===== src/rtl/cp0_unit_pkg.sv =====
// Shared CP0 decode constants, register selects and default handler vectors.
package cp0_unit_pkg;

   // Instruction field encodings for the COP0 group
   localparam logic [5:0] OP_COP0    = 6'b010000;
   localparam logic [4:0] RS_MF      = 5'b00000;
   localparam logic [4:0] RS_MT      = 5'b00100;
   localparam logic [4:0] RS_ERET    = 5'b10000;
   localparam logic [5:0] FUNCT_ERET = 6'b011000;

   // Default handler vectors and Status reset value
   localparam logic [31:0] VEC0_DEF       = 32'h0000_0800;
   localparam logic [31:0] VEC1_DEF       = 32'h0000_0C00;
   localparam logic [31:0] VEC2_DEF       = 32'h0000_1000;
   localparam logic [31:0] STATUS_RST_DEF = 32'h0000_0007;

   // CP0 register select, Inst[12:11]
   typedef enum logic [1:0] {
      SEL_STATUS = 2'b00,
      SEL_CAUSE  = 2'b01,
      SEL_EPC    = 2'b10,
      SEL_NONE   = 2'b11
   } cp0_sel_e;

   // Which handler vector the winning request maps to
   typedef enum logic [1:0] {
      VSEL_0 = 2'b00,
      VSEL_1 = 2'b01,
      VSEL_2 = 2'b10
   } cp0_vsel_e;

   // Handler service state; ExpBlock is high while in ST_HANDLER
   typedef enum logic {
      ST_IDLE    = 1'b0,
      ST_HANDLER = 1'b1
   } cp0_state_e;

   // Zero-extend a 3-bit per-source field to a 32-bit register read
   function automatic logic [31:0] zext3(input logic [2:0] v);
      return {29'b0, v};
   endfunction

endpackage


===== src/rtl/cp0_unit_prio_enc.sv =====
// Fixed-priority encoder over the three exception requests (0 > 1 > 2).
module cp0_prio_enc
   import cp0_unit_pkg::*;
(
   input  logic [2:0] i_req,
   output logic [2:0] o_clr,
   output cp0_vsel_e  o_vsel
);

   // Pick the lowest-numbered active request: one-hot clear plus vector select
   always_comb begin
      o_clr  = '0;
      o_vsel = VSEL_0;
      if (i_req[0]) begin
         o_clr  = 3'b001;
         o_vsel = VSEL_0;
      end else if (i_req[1]) begin
         o_clr  = 3'b010;
         o_vsel = VSEL_1;
      end else if (i_req[2]) begin
         o_clr  = 3'b100;
         o_vsel = VSEL_2;
      end
   end

endmodule


===== src/rtl/cp0_unit.sv =====
// Coprocessor-0: exception latching/masking, EPC capture, vectoring and
// MFC0/MTC0/ERET handling for the single-cycle MIPS core.
module cp0_unit
   import cp0_unit_pkg::*;
#(
   parameter logic [31:0] VEC0       = VEC0_DEF,
   parameter logic [31:0] VEC1       = VEC1_DEF,
   parameter logic [31:0] VEC2       = VEC2_DEF,
   parameter logic [31:0] STATUS_RST = STATUS_RST_DEF
) (
   input  logic        clk,
   input  logic        reset,
   input  logic [31:0] Inst,
   input  logic [31:0] PCin,
   input  logic [31:0] Din,
   input  logic        ExpSrc0,
   input  logic        ExpSrc1,
   input  logic        ExpSrc2,
   input  logic        enable,
   output logic        ExRegWrite,
   output logic        IsEret,
   output logic        HasExp,
   output logic        ExpBlock,
   output logic [31:0] PCout,
   output logic [31:0] Dout
);

   logic [2:0]  r_status;
   logic [2:0]  r_cause;
   logic [31:0] r_epc;
   cp0_state_e  r_state;

   logic        w_cop0;
   logic        w_mtc0;
   logic        w_wr;
   cp0_sel_e    w_sel;
   logic [2:0]  w_src;
   logic [2:0]  w_req;
   logic [2:0]  w_clr;
   logic [2:0]  w_clear;
   logic [2:0]  w_pend_nxt;
   cp0_vsel_e   w_vsel;
   logic        w_unused_inst;

   assign w_cop0     = (Inst[31:26] == OP_COP0);
   assign ExRegWrite = w_cop0 && (Inst[25:21] == RS_MF);
   assign w_mtc0     = w_cop0 && (Inst[25:21] == RS_MT);
   assign IsEret     = w_cop0 && (Inst[25:21] == RS_ERET) && (Inst[5:0] == FUNCT_ERET);
   assign w_sel      = cp0_sel_e'(Inst[12:11]);
   assign w_wr       = enable && w_mtc0;
   assign w_unused_inst = ^{Inst[20:13], Inst[10:6]};

   assign w_src    = {ExpSrc2, ExpSrc1, ExpSrc0};
   assign w_req    = r_cause & r_status;
   assign ExpBlock = (r_state == ST_HANDLER);
   assign HasExp   = (|w_req) && !ExpBlock && !IsEret;

   cp0_prio_enc u_prio (
      .i_req  (w_req),
      .o_clr  (w_clr),
      .o_vsel (w_vsel)
   );

   // Only the request being taken this edge is cleared; new requests win over clear
   assign w_clear    = HasExp ? w_clr : '0;
   assign w_pend_nxt = (r_cause & ~w_clear) | w_src;

   // Status mask and Cause pending bits; an MTC0 to Cause still ORs in new requests
   always_ff @(posedge clk or posedge reset) begin
      if (reset) begin
         r_status <= STATUS_RST[2:0];
         r_cause  <= '0;
      end else begin
         if (w_wr && w_sel == SEL_STATUS)
            r_status <= Din[2:0];
         if (w_wr && w_sel == SEL_CAUSE)
            r_cause <= Din[2:0] | w_src;
         else
            r_cause <= w_pend_nxt;
      end
   end

   // EPC: exception entry captures the return PC ahead of any MTC0 to EPC
   always_ff @(posedge clk or posedge reset) begin
      if (reset)
         r_epc <= '0;
      else if (HasExp)
         r_epc <= PCin;
      else if (w_wr && w_sel == SEL_EPC)
         r_epc <= Din;
   end

   // Handler service state: enter on exception, leave on ERET
   always_ff @(posedge clk or posedge reset) begin
      if (reset)
         r_state <= ST_IDLE;
      else begin
         case (r_state)
            ST_IDLE:    if (HasExp) r_state <= ST_HANDLER;
            ST_HANDLER: if (IsEret) r_state <= ST_IDLE;
            default:    r_state <= ST_IDLE;
         endcase
      end
   end

   // Next-PC override: EPC on ERET, vector on exception, otherwise EPC
   always_comb begin
      PCout = r_epc;
      if (!IsEret && HasExp) begin
         case (w_vsel)
            VSEL_0:  PCout = VEC0;
            VSEL_1:  PCout = VEC1;
            VSEL_2:  PCout = VEC2;
            default: PCout = VEC0;
         endcase
      end
   end

   // MFC0 read mux; unused bits and select 11 read as zero
   always_comb begin
      Dout = '0;
      case (w_sel)
         SEL_STATUS: Dout = zext3(r_status);
         SEL_CAUSE:  Dout = zext3(r_cause);
         SEL_EPC:    Dout = r_epc;
         default:    Dout = '0;
      endcase
   end

endmodule


===== config.mk =====
export PLATFORM = asap7
export DESIGN_NAME = cp0_unit
export DESIGN_NICKNAME = d
export VERILOG_FILES = /design/src/rtl/cp0_unit_pkg.sv /design/src/rtl/cp0_unit_prio_enc.sv /design/src/rtl/cp0_unit.sv
export SDC_FILE = /design/constraint.sdc
export NUM_CORES = 1
export LEC_CHECK = 0
export BUFFER_PORTS_ARGS = -buffer_cell BUFx2_ASAP7_75t_R
export CORE_ASPECT_RATIO = 0.6
export CORE_MARGIN = 1.2
export CORE_UTILIZATION = 48
export CORNER = TC
export DETAILED_ROUTE_END_ITERATION = 8
export GPL_ROUTABILITY_DRIVEN = 0
export PLACE_DENSITY = 0.89
export SYNTH_ARGS = -nofsm -noshare
export SYNTH_HDL_FRONTEND = slang
export SYNTH_SLANG_ARGS = --single-unit

===== constraint.sdc =====
# times in ps, capacitances in fF
create_clock -name clk -period 330 [get_ports clk]
set_input_delay 16.5 -clock clk [delete_from_list [all_inputs] [get_ports clk]]
set_output_delay 16.5 -clock clk [all_outputs]
set_load 2 [all_outputs]

* After elaboration in Yosys (flattened, before gate mapping)
Cells that the tools add are included.
** Word-level totals
- Register bits after elaboration :: 39
- Input bits :: 102
- Output and inout bits :: 68
- Logic and storage cells :: 51
** Operators by class
- Equality and inequality tests :: 8
- Mux-type cells :: 16
- Bitwise operators :: 6
- Reductions and logical operators :: 17
** Operator list (count)
- $mux 32 :: 3
- $pmux 32 s3 :: 1
- $pmux 13 s2 :: 1
- $mux 3 :: 5
- $eq 6x5->1 const B :: 2
- $logic_and 1x1->1 :: 11
- $and 3x3->3 :: 2
- $mux 2 :: 3
- $or 3x3->3 :: 2
- $eq 5x3->1 const B :: 1
- $eq 5x5->1 const B :: 1
- $logic_not 5->1 :: 1
- $eq 2x1->1 const B :: 2
- $eq 2x2->1 const B :: 2
- $not 3->3 :: 1
- $reduce_or 3->1 :: 1
- $logic_not 1->1 :: 2
- $logic_not 2->1 :: 1
- $mux 1 :: 2
- $pmux 1 s2 :: 1
- $reduce_bool 2->1 :: 1
- $not 1->1 :: 1

* Longest topological paths before layout
Gate-level depths: netlist of run 1.
- Word-level depth :: 10
- Depth in mapped cells :: 7
- Gate-level depth less buffers :: 6

* Modules after synthesis
Synthesis of run 1 repeated with hierarchy kept, for this count alone.
** Second synthesis, totals
- Cell total of the unflattened synthesis :: 368
- Area total of the unflattened synthesis :: 44.250 µm²
** By module, submodules not included
- cp0_unit :: instances 1, cells each 361, area each 43.740 µm², seq. area each 14.784 µm²
- cp0_prio_enc :: instances 1, cells each 7, area each 0.510 µm², seq. area each 0.000 µm²

* Worst setup path before layout of run 1
OpenSTA, ideal clock, no wires.
- Kind :: register to register
- Start point :: reg r_cause[0]
- End point :: reg r_epc[28]
- Setup time :: 18.8 ps
- Arrival time :: 232.0 ps
- Required time :: 311.2 ps
- Path slack :: 79.2 ps
- Cell stages (with the launch flop) :: 8
- Path buffers :: 2
- Period minus slack after synthesis :: 250.8 ps
- Cells stage by stage :: DFFASRHQNx1 -> OA222x2 -> NOR2x1 -> OAI21x1 -> INVx2 -> BUFx6f -> BUFx12f -> OA21x2
** On the way
- Cells in the longest elaborated chain, start to end :: 5
- Elaborated cells on any way between the ends :: 6
- Classes of those cells :: mux: 1; bitwise: 1; reduce/logical: 4
** Ends and longest elaborated chain
- from (decl) :: RTL line cp0_unit.sv:29 : logic [2:0] r_cause;
- from (signal assigned) :: RTL line cp0_unit.sv:77 : r_cause <= Din[2:0] | w_src;
- from (signal assigned) :: RTL line cp0_unit.sv:79 : r_cause <= w_pend_nxt;
- $and 3x3->3 (*) :: RTL line cp0_unit.sv:54 : assign w_req = r_cause & r_status;
- $reduce_or 3->1 (*) :: RTL line cp0_unit.sv:56 : assign HasExp = (|w_req) && !ExpBlock && !IsEret;
- $logic_and 1x1->1 (*) (2 in a row) :: RTL line cp0_unit.sv:56
- via HasExp :: RTL line cp0_unit.sv:22 : output logic HasExp,
- $mux 32 or $reduce_bool 2->1 (tied branches)
- to (signal assigned) :: RTL line cp0_unit.sv:88 : r_epc <= PCin;
- to (signal assigned) :: RTL line cp0_unit.sv:90 : r_epc <= Din;
- to (decl) :: RTL line cp0_unit.sv:30 : logic [31:0] r_epc;
The timed path passes the listed nets; every way through them passes the cells marked *.
A chain may end at the register's enable or synchronous reset.

* Worst setup path after layout of run 1
- Start point :: reg r_status[1]
- End point :: out PCout[20]
** On the way
- Cells in the longest elaborated chain, start to end :: 6
** Ends and longest elaborated chain
- from (decl) :: RTL line cp0_unit.sv:28 : logic [2:0] r_status;
- from (signal assigned) :: RTL line cp0_unit.sv:71 : r_status <= STATUS_RST[2:0];
- from (signal assigned) :: RTL line cp0_unit.sv:75 : r_status <= Din[2:0];
- $and 3x3->3 :: RTL line cp0_unit.sv:54
- $reduce_or 3->1 :: RTL line cp0_unit.sv:56
- $logic_and 1x1->1 (2 in a row) :: RTL line cp0_unit.sv:56
- $logic_and 1x1->1 :: RTL line cp0_unit.sv:109 : if (!IsEret && HasExp) begin
- $mux 32 :: RTL line cp0_unit.sv:109
- to (decl) :: RTL line cp0_unit.sv:24 : output logic [31:0] PCout,
Every way passes these cells.

==> impl_metrics.ini, run 1 <==
[run_status]
status = complete, no violations

[yosys]
synth_top_cells_by_area = DFFASRHQNx1, AND4x1, OA21x2
synth_seq_cells = 39
avgSynthCellArea_um2 = 0.120
synthCells = 350
async_reset_ff_frac = 1.00
ys_types = 28
yosysMostFrequentCell = INVx1
seq_area_frac_synth = 0.352
synth_common_cells = INVx1, DFFASRHQNx1, AND4x1, AO21x1, OA21x2
ys.flop_type = DFFASRHQNx1
yosysTopAreaCell = DFFASRHQNx1
synth_top_area_share = 0.352
synth_area_um2 = 42.0
yosys_warnings = 1

[sta]
fin_setup_tns_ps = 0
post-route-period-util = 0.991
setup_ws_ps = 2.88
fin_skew_ps = 3.24
worst_pin_slew_ps = 130
hold_viol = 0
max_freq_mhz = 3060
slew-limit-headroom = 0.594
setup_viol = 0
report.final.slew_viol_count = 0
layout_min_cycle_time_ps = 327

[clocking]
cts_tree = done
htreeDepth = 2
clk_latency_ps = 55
clkSlewWorstSetupHoldPaths_ps = 23
cts_buffers = 5
cts_sinks = 39
clockBufferDepth = 2
clock-root-buffer = BUFx4

[place]
dpl.cell_count = 580
dp_slack_ps = 37.8
placed_area_um2 = 55.5
hpwl_um = 943
portBuffers = 156

[final_layout]
final_area_um2 = 60.8
final_cells = 642
fin_nets = 691
drive_gt1_frac = 0.558
diodes = 0
area_delta_synth_final_pct = 44.6
fill_cells = 443

[floorplanning]
start_util = 0.499
std_cell_rows = 26
die_x_um = 14.5
die_area_um2 = 140
die_h_um = 9.65
ios = 170
coreArea_um2 = 84.2

[setup_path]
start_kind = register
rr_startpoint = r_status[1]$_DFFE_PP1P_
crit_type = register to output port
r2r_end = r_epc[21]$_DFFE_PP0P_
crit_path_max_fanout = 32
endpoint_kind = output port
worstRegToRegCells = 6
required_ps = 314
arrival_ps = 311
worstSetupStartpoint = r_status[1]$_DFFE_PP1P_
worstSetupEndpoint = PCout[20]
reg2reg_slack_ps = 60

[drt]
routed_wl_um = 1270
drcViolationCount = 0
first_pass_iters = 4
drt_iter0_drc = 111
viasPerCell = 6.73
drt-wirelength-per-cell_um = 1.98
dr_wl_m3_um = 557
route.vias.total = 4318
m2Wirelength_um = 435
ant_nets = 0
routed-wl-m4_um = 212

[power_and_ir_drop]
power_frac_comb = 0.226
p_seq_frac = 0.369
power.leakage_nw = 62.6
powerDensity_nw_per_um2 = 3710
p_clk_frac = 0.404
switching_share = 0.313
switching_power_mw = 0.0705
irDropWorstVdd_mv = 2.21
internal-power_mw = 0.155
p_total_mw = 0.226

[global_routing]
first_global_vias = 4033
grt_pass1_wl_um = 1950
grt_usage = 0.109
grt_start_max_net_pins = 40
gr-total-overflow = 0

[worst_hold_path]
hold_path.class = primary input to register

[flow_run]
maxCapViolCount = 0
[flip-flops by register name, indices dropped and copies added, names as in the netlist]
signal and cells:
r_epc 32, r_cause 3, r_status 3, ExpBlock 1
[power groups by stage]
stage	Combinational, mW	Clock, mW	Sequential [mW]
final	0.0511	0.0912	0.0833
after CTS	0.0503	0.0930	0.0833
after detailed placement	0.0412	0	0.0861
after global routing	0.0536	0.0958	0.0833
after floorplan	0.0186	0	0.0861
after global placement	0.0406	0	0.0861
[how the worst min path moves through the flow]
stage                  from                    end  slack [ps]  depth (start not counted)
finish              Din[31]  r_epc[31]$_DFFE_PP0P_          11                          4
global placement    ExpSrc2   r_cause[2]$_DFF_PP0_          37                          3
CTS                   reset  r_epc[18]$_DFFE_PP0P_         0.7                          3
detailed placement  ExpSrc2   r_cause[2]$_DFF_PP0_          38                          3
floorplan           ExpSrc2   r_cause[2]$_DFF_PP0_          18                          2
global route        Din[31]  r_epc[31]$_DFFE_PP0P_           9                          4
[kinds of logic after synthesis]
logic type,synth area share
simple gates,0.335
buf+inv,0.106
compound gates,0.206
flops,0.352
other cells,0.00104
[repair_timing]
action	CTS	global route
gates resized for setup	3	11
pin swaps	0	1
setup buffers	3	3
hold endpoints to repair	37	9
hold buffers	47	1
endpoints found under the setup margin	33	31
[per-stage QoR]
step	hold slack [ps]	utilization
finish	11.3	0.722
CTS	0.722	0.714
detailed placement	38.3	0.659
global route	9.40	0.722
floorplan	18.4	-
global placement	37.1	0.659
[routing by layer]
| metal | GRT usage | share of wire | vias to the layer above |
|---|---|---|---|
| M4 | 0.0546 | 0.17 | 82 |
| M5 | 0.0288 | 0.053 | 0 |
| M1 | - | - | 1630 |
| M2 | 0.239 | 0.34 | 2178 |
| M3 | 0.208 | 0.44 | 428 |
| M7 | 0 | 0 | - |
| M6 | 0 | 0 | 0 |
[critical path: stages (launching register included)]
cell	delay (ps)
DFFASRHQNx1	77
OA222x2	40
NOR2x1	14
OAI21x1	24
BUFx10	38
AND2x2	30
BUFx2	21
[area by class of cell]
| cell class | count | area [µm²] | share of cell area |
|---|---|---|---|
| inverters | 44 | 1.94 | 0.0319 |
| tie cells | 39 | 1.71 | 0.0281 |
| flip-flops and latches | 39 | 14.8 | 0.243 |
| multi-input cells | 236 | 22.8 | 0.375 |
| well taps | 52 | 1.52 | 0.0249 |
| clock buffers | 8 | 0.860 | 0.0142 |
| repair buffers | 224 | 17.2 | 0.282 |
[cells in the final DEF, fill, tap and decap left out, types with 4 or more instances in the layout]
cell type / synthesis / routed
AND2x2: 31 / 30
AND3x1: 29 / 29
AND4x1: 36 / 36
AO21x1: 36 / 36
BUFx2: 24 / 205
BUFx3: 4 / 15
BUFx4: 0 / 5
BUFx6f: 1 / 4
DFFASRHQNx1: 39 / 39
INVx1: 43 / 43
NAND2x1: 6 / 6
NOR2x1: 10 / 10
OA21x2: 33 / 33
OR2x2: 30 / 30
OR4x1: 4 / 4
TIEHIx1: 1 / 39
Power figures use the tool's default switching activity.
==> run 2: changes to the inputs <==
--- a/config.mk
+++ b/config.mk
@@ -12,7 +12,9 @@
 export CORNER = TC
 export DETAILED_ROUTE_END_ITERATION = 8
 export GPL_ROUTABILITY_DRIVEN = 0
-export PLACE_DENSITY = 0.89
+export PLACE_DENSITY = 0.88
 export SYNTH_ARGS = -nofsm -noshare
 export SYNTH_HDL_FRONTEND = slang
+export SYNTH_HIERARCHICAL = 1
+export SYNTH_MINIMUM_KEEP_SIZE = 0
 export SYNTH_SLANG_ARGS = --single-unit
==> run 2 against run 1 <==
Net effect:
- critical endpoint is now PCout[12]
- synthesized cell count is 5.1% higher
- critical path depth up 1
- wire length rose by 13%
- count of clock-buffer cells in the layout unchanged
- sequential cell count is the same
- the run now ends with negative setup slack unresolved
- via count grew 5.5%
- sequential power rose by 4.4%
==> impl_metrics.ini, run 2 <==
[drt]
route.vias.total = 4556
routed_wl_um = 1440
drt_iter0_drc = 166
drt-wirelength-per-cell_um = 2.25
ant_nets = 0
first_pass_iters = 4
viasPerCell = 7.14
drcViolationCount = 0

[yosys]
synth_common_cells = INVx1, DFFASRHQNx1, NOR2x1
yosysTopAreaCell = DFFASRHQNx1
ys_types = 30
synthCells = 368
synth_area_um2 = 44.3
synth_comb_area_leader = simple AND/OR/NAND/NOR gates
yosys_warnings = 33
synthXorXnorAreaFrac = 0
seq_area_frac_synth = 0.334
synth_top_cells_by_area = DFFASRHQNx1, AND4x1, OA21x2
yosysMostFrequentCell = INVx1
synth_seq_cells = 39
yosys.area_share.adder = 0
avgSynthCellArea_um2 = 0.120
ys.flop_type = DFFASRHQNx1
synth_compound_area_frac = 0.185
async_reset_ff_frac = 1.00
synth_top_area_share = 0.334
synthSimpleGateAreaFrac = 0.361

[setup_path]
crit_path_max_fanout = 5
start_kind = register
crit_family = compound AO/OA/AOI/OAI gates
required_ps = 314
endpoint_kind = output port
arrival_ps = 324
crit_top_cell = BUFx6f
rr_startpoint = r_cause[2]$_DFF_PP0_
crit_chain = OA222x2, NOR2x1, OA31x2, BUFx6f, AND3x4, OR2x2, BUFx6f
crit_type = register to output port
path_buf_inv = 2
max_stage_delay_ps = 76
reg2reg_slack_ps = 27
cp_slowest_cell = DFFASRHQNx1
worstSetupStartpoint = r_cause[2]$_DFF_PP0_

[power_and_ir_drop]
power.leakage_nw = 65.2
irDropWorstVdd_mv = 1.86
powerDensity_nw_per_um2 = 3670

[final_layout]
diodes = 0
largest_register_ffs = 32
reg.largest.list = r_epc: 32 flops, r_cause: 3 flops, r_status: 3 flops
final_area_um2 = 62.4
area_delta_synth_final_pct = 41.1
largest-register = r_epc
fin_nets = 687
final_common_cell = BUFx2
drive_gt1_frac = 0.461
post-route-util = 0.722
layout_common_cells = BUFx2, INVx1, DFFASRHQNx1, TIEHIx1, NOR2x1

[floorplanning]
coreArea_um2 = 86.4
ios = 170
start_util = 0.512
std_cell_rows = 26
die_h_um = 9.84
die_area_um2 = 146
die_x_um = 14.8

[sta]
worst_pin_slew_ps = 139
fin_skew_ps = 2.96
fin_setup_tns_ps = -40.4
post-route-period-util = 1.03
hold_viol = 0
setup_ws_ps = -10.5
hold_ws_ps = 2.55
setup_viol = 12
max_freq_mhz = 2940
report.final.slew_viol_count = 0
slew-limit-headroom = 0.565
layout_min_cycle_time_ps = 341
rsz0062_at_grt = yes

[clocking]
cts_buffers = 5
htreeDepth = 2
clkSlewWorstSetupHoldPaths_ps = 23
clock-root-buffer = BUFx4
clk_latency_ps = 55
cts_tree = done
cts_sinks = 39
clockBufferDepth = 2

[global_routing]
grtUsagem4 = 0.0648
first_global_vias = 4118
m2_usage = 0.262
grt_start_max_net_pins = 40
use_m3 = 0.200
grt_pass1_wl_um = 2080
gr-total-overflow = 0
top_usage_layer = M2
grt_usage = 0.112

[run_status]
status = finished, violations left
violations = negative setup slack

[place]
hpwl_um = 1020
placed_area_um2 = 57.1
portBuffers = 156
dp_slack_ps = 35.5

[worst_hold_path]
hold_path.class = primary input to register
holdCritStartpoint = Din[2]

[flow_run]
maxCapViolCount = 0
run 2: changes by cell type in the layout (fill, tap and decap cells not counted), sizes merged, moves of 3 or more:
cell    delta
AOI211     -3
NAND2      +7
AND4       -3
AND2      -27
OR2       -29
BUF       -13
NOR2      +34
OR4       +29
run 2: repair_timing:
action | in CTS | in global routing
pin swaps | 1 | 2
setup buffers | 8 | 8
cloned | 0 | 2
gates resized for setup | 11 | 31
hold buffers | 19 | 2
endpoints found under the setup margin | 33 | 31
hold endpoints to repair | 48 | 2
run 2: logic make-up after synthesis:
kind of cell / after synthesis
flops: 39
other cells: 1
simple gates: 165
buf+inv: 83
compound gates: 80
run 2: stage by stage:
step                      power, mW  cells
after floorplan               0.108    406
after global placement        0.131    592
after detailed placement      0.132    592
after CTS                     0.228    627
after global routing          0.236    638
final                         0.229    638
run 2: power breakdown:
| group | switching (mW) | total [mW] | internal [mW] |
|---|---|---|---|
| registers | 0.000335 | 0.0870 | 0.0866 |
| clock network | 0.0454 | 0.0960 | 0.0506 |
| logic | 0.0250 | 0.0464 | 0.0213 |
| total | 0.0708 | 0.229 | 0.158 |
run 2: metal layers:
layer  up-vias  wire length [µm]
M6           0                 0
M1        1683                 -
M7           -                 0
M3         467               614
M2        2326               489
M4          80               274
M5           0                56
run 2: final timing paths:
check / end / cells past startpoint
min in group asynchronous: r_epc[1]$_DFFE_PP0P_ / 5
worst min register to register: ExpBlock$_DFF_PP0_ / 1
worst max register to register: r_cause[2]$_DFF_PP0_ / 8
worst max-delay path: PCout[12] / 7
worst min-delay path: r_status[2]$_DFFE_PP1P_ / 3
max in group asynchronous: r_status[2]$_DFFE_PP1P_ / 5
run 2: worst register-to-register path, stage delays in order (launching register included):
cell	delay (ps)
DFFASRHQNx1	76
OA222x2	45
NOR2x1	12
OA31x2	39
BUFx6f	26
BUFx3	26
NAND2x1	16
AO221x1	29
BUFx2	20
run 2: area by class of cell:
type	count	area, µm²
multi-input cells	245	24.4
fillers	466	24.0
repair buffers	211	17.2
flip-flops and latches	39	14.8
inverters	44	1.94
tie cells	39	1.71
well taps	52	1.52
clock buffers	8	0.933
==> run 3: changes to the inputs <==
--- a/config.mk
+++ b/config.mk
@@ -8,11 +8,12 @@
 export BUFFER_PORTS_ARGS = -buffer_cell BUFx2_ASAP7_75t_R
 export CORE_ASPECT_RATIO = 0.6
 export CORE_MARGIN = 1.2
-export CORE_UTILIZATION = 48
+export CORE_UTILIZATION = 49
 export CORNER = TC
+export CTS_BUF_LIST = BUFx2_ASAP7_75t_R
 export DETAILED_ROUTE_END_ITERATION = 8
 export GPL_ROUTABILITY_DRIVEN = 0
-export PLACE_DENSITY = 0.88
+export PLACE_DENSITY = 0.9
 export SYNTH_ARGS = -nofsm -noshare
 export SYNTH_HDL_FRONTEND = slang
 export SYNTH_HIERARCHICAL = 1
==> run 3 against run 2 <==
Net effect:
- the run now ends clean
- clock power decreased by 31%
- count of clock-buffer cells in the layout decreased by 3
- highest routed layer unchanged
- worst hold slack improved by 0.10 ps
- wire length decreased by 1.3%
- combinational power about the same
- sequential cell count unchanged
==> impl_metrics.ini, run 3 (same netlist as run 2, synthesis figures left out) <==
[setup_path]
endpoint_kind = output port
max_stage_delay_ps = 71
required_ps = 314
start_kind = register
crit_family = compound AO/OA/AOI/OAI gates
arrival_ps = 313
crit_chain = OA222x2, NOR2x1, OA31x2, BUFx10, NOR2x1, BUFx2
crit_type = register to output port
crit_path_max_fanout = 23
rr_startpoint = r_status[0]$_DFFE_PP1P_
r2r_end = r_cause[2]$_DFF_PP0_
reg2reg_slack_ps = 55
crit_top_cell = NOR2x1
path_buf_inv = 2
cp_slowest_cell = DFFASRHQNx1
worstRegToRegCells = 7

[power_and_ir_drop]
powerDensity_nw_per_um2 = 3300
irDropWorstVdd_mv = 1.62
power.leakage_nw = 60.4

[global_routing]
grt_usage = 0.117
grt_start_max_net_pins = 34
gr-total-overflow = 0
first_global_vias = 4289
grt_pass1_wl_um = 2160

[run_status]
status = complete, no violations

[place]
portBuffers = 156
dp_slack_ps = 22.5
placed_area_um2 = 57.0
hpwl_um = 1020

[final_layout]
drive_gt1_frac = 0.453
final_common_cell = BUFx2
fin_nets = 682
largest-register = r_epc
final_area_um2 = 60.7
largest_register_ffs = 32
layout_common_cells = BUFx2, INVx1, DFFASRHQNx1, TIEHIx1, NOR2x1
reg.largest.list = r_epc: 32 flops, r_cause: 3 flops, r_status: 3 flops
area_delta_synth_final_pct = 37.1
diodes = 0

[clocking]
clock-root-buffer = BUFx2
cts_buffers = 5
htreeDepth = 2
clkSlewWorstSetupHoldPaths_ps = 38
clk_latency_ps = 54
cts_tree = done
cts_sinks = 39
clockBufferDepth = 2

[drt]
first_pass_iters = 4
routed_wl_um = 1420
routed-wl-m4_um = 251
drcViolationCount = 0
drt-wirelength-per-cell_um = 2.24
dr_wl_m3_um = 624
route.vias.total = 4597
viasPerCell = 7.26
m2Wirelength_um = 471
ant_nets = 0
drt_iter0_drc = 115
routed.top_layer = M5

[sta]
setup_viol = 0
layout_min_cycle_time_ps = 330
report.final.slew_viol_count = 0
slew-limit-headroom = 0.415
rsz0062_at_grt = yes
fin_setup_tns_ps = 0
fin_skew_ps = 5.70
max_freq_mhz = 3030
worst_pin_slew_ps = 187
hold_viol = 0
setup_ws_ps = 0.00605
post-route-period-util = 1.00

[floorplanning]
ios = 170
die_area_um2 = 143
start_util = 0.517
die_h_um = 9.76
die_x_um = 14.7
std_cell_rows = 26
coreArea_um2 = 85.7

[flow_run]
maxCapViolCount = 0

[worst_hold_path]
hold_path.class = primary input to async pin
run 3: worst max-delay path by stage:
stage	from	endpoint	slack, ps	cells past startpoint
2_1_floorplan	r_status[2]$_DFFE_PP1P_	r_epc[0]$_DFFE_PP0P_	73	7
3_3_place_gp	Inst[27]	PCout[21]	26	7
3_5_place_dp	Inst[27]	PCout[1]	23	7
4_1_cts	r_status[1]$_DFFE_PP1P_	PCout[1]	-5	6
5_1_grt	r_status[1]$_DFFE_PP1P_	PCout[2]	-6	6
6_report	r_status[0]$_DFFE_PP1P_	PCout[14]	0.006	6
run 3: stage by stage:
stage / std cells / hold slack (ps) / utilization / total power, mW
after floorplan: 406 / 23.3 / - / 0.108
after global placement: 590 / 42.2 / 0.665 / 0.131
after detailed placement: 590 / 42.6 / 0.665 / 0.131
after CTS: 626 / 0.611 / 0.698 / 0.199
after global routing: 633 / 0.151 / 0.708 / 0.206
final: 633 / 2.66 / 0.708 / 0.200
run 3: layout make-up:
cell class	instances	area [µm²]
clock inverter	3	0.190
timing repair buffer	206	16.0
clock buffer	5	0.365
fill	461	25.0
tap	52	1.52
tie	39	1.71
multi-input combinational	245	24.2
inverter	44	1.94
sequential	39	14.8
run 3: where the power goes:
part	switching, mW	total [mW]	internal (mW)
logic	0.0254	0.0467	0.0213
registers	0.000323	0.0864	0.0861
clock network	0.0483	0.0667	0.0184
total	0.0740	0.200	0.126
run 3: worst reg2reg max path, stage by stage, from the launching register on:
cell and delay [ps]:
DFFASRHQNx1 71, OA222x2 44, NOR2x1 11, OA31x2 46, BUFx3 34, NAND2x1 12, AO221x1 25, BUFx2 18
run 3: what timing repair did:
item	in CTS	in global routing
setup endpoints to repair	30	30
gates cloned	0	0
hold buffers	20	3
endpoints found under the hold margin	9	3
gates resized for setup	2	6
setup buffers	8	4
pin swaps	1	1
run 3: layer usage:
metal / vias up / global-route usage
M7: - / 0
M6: 0 / 0
M5: 0 / 0.0375
M4: 81 / 0.0671
M3: 511 / 0.214
M2: 2332 / 0.257
M1: 1673 / -
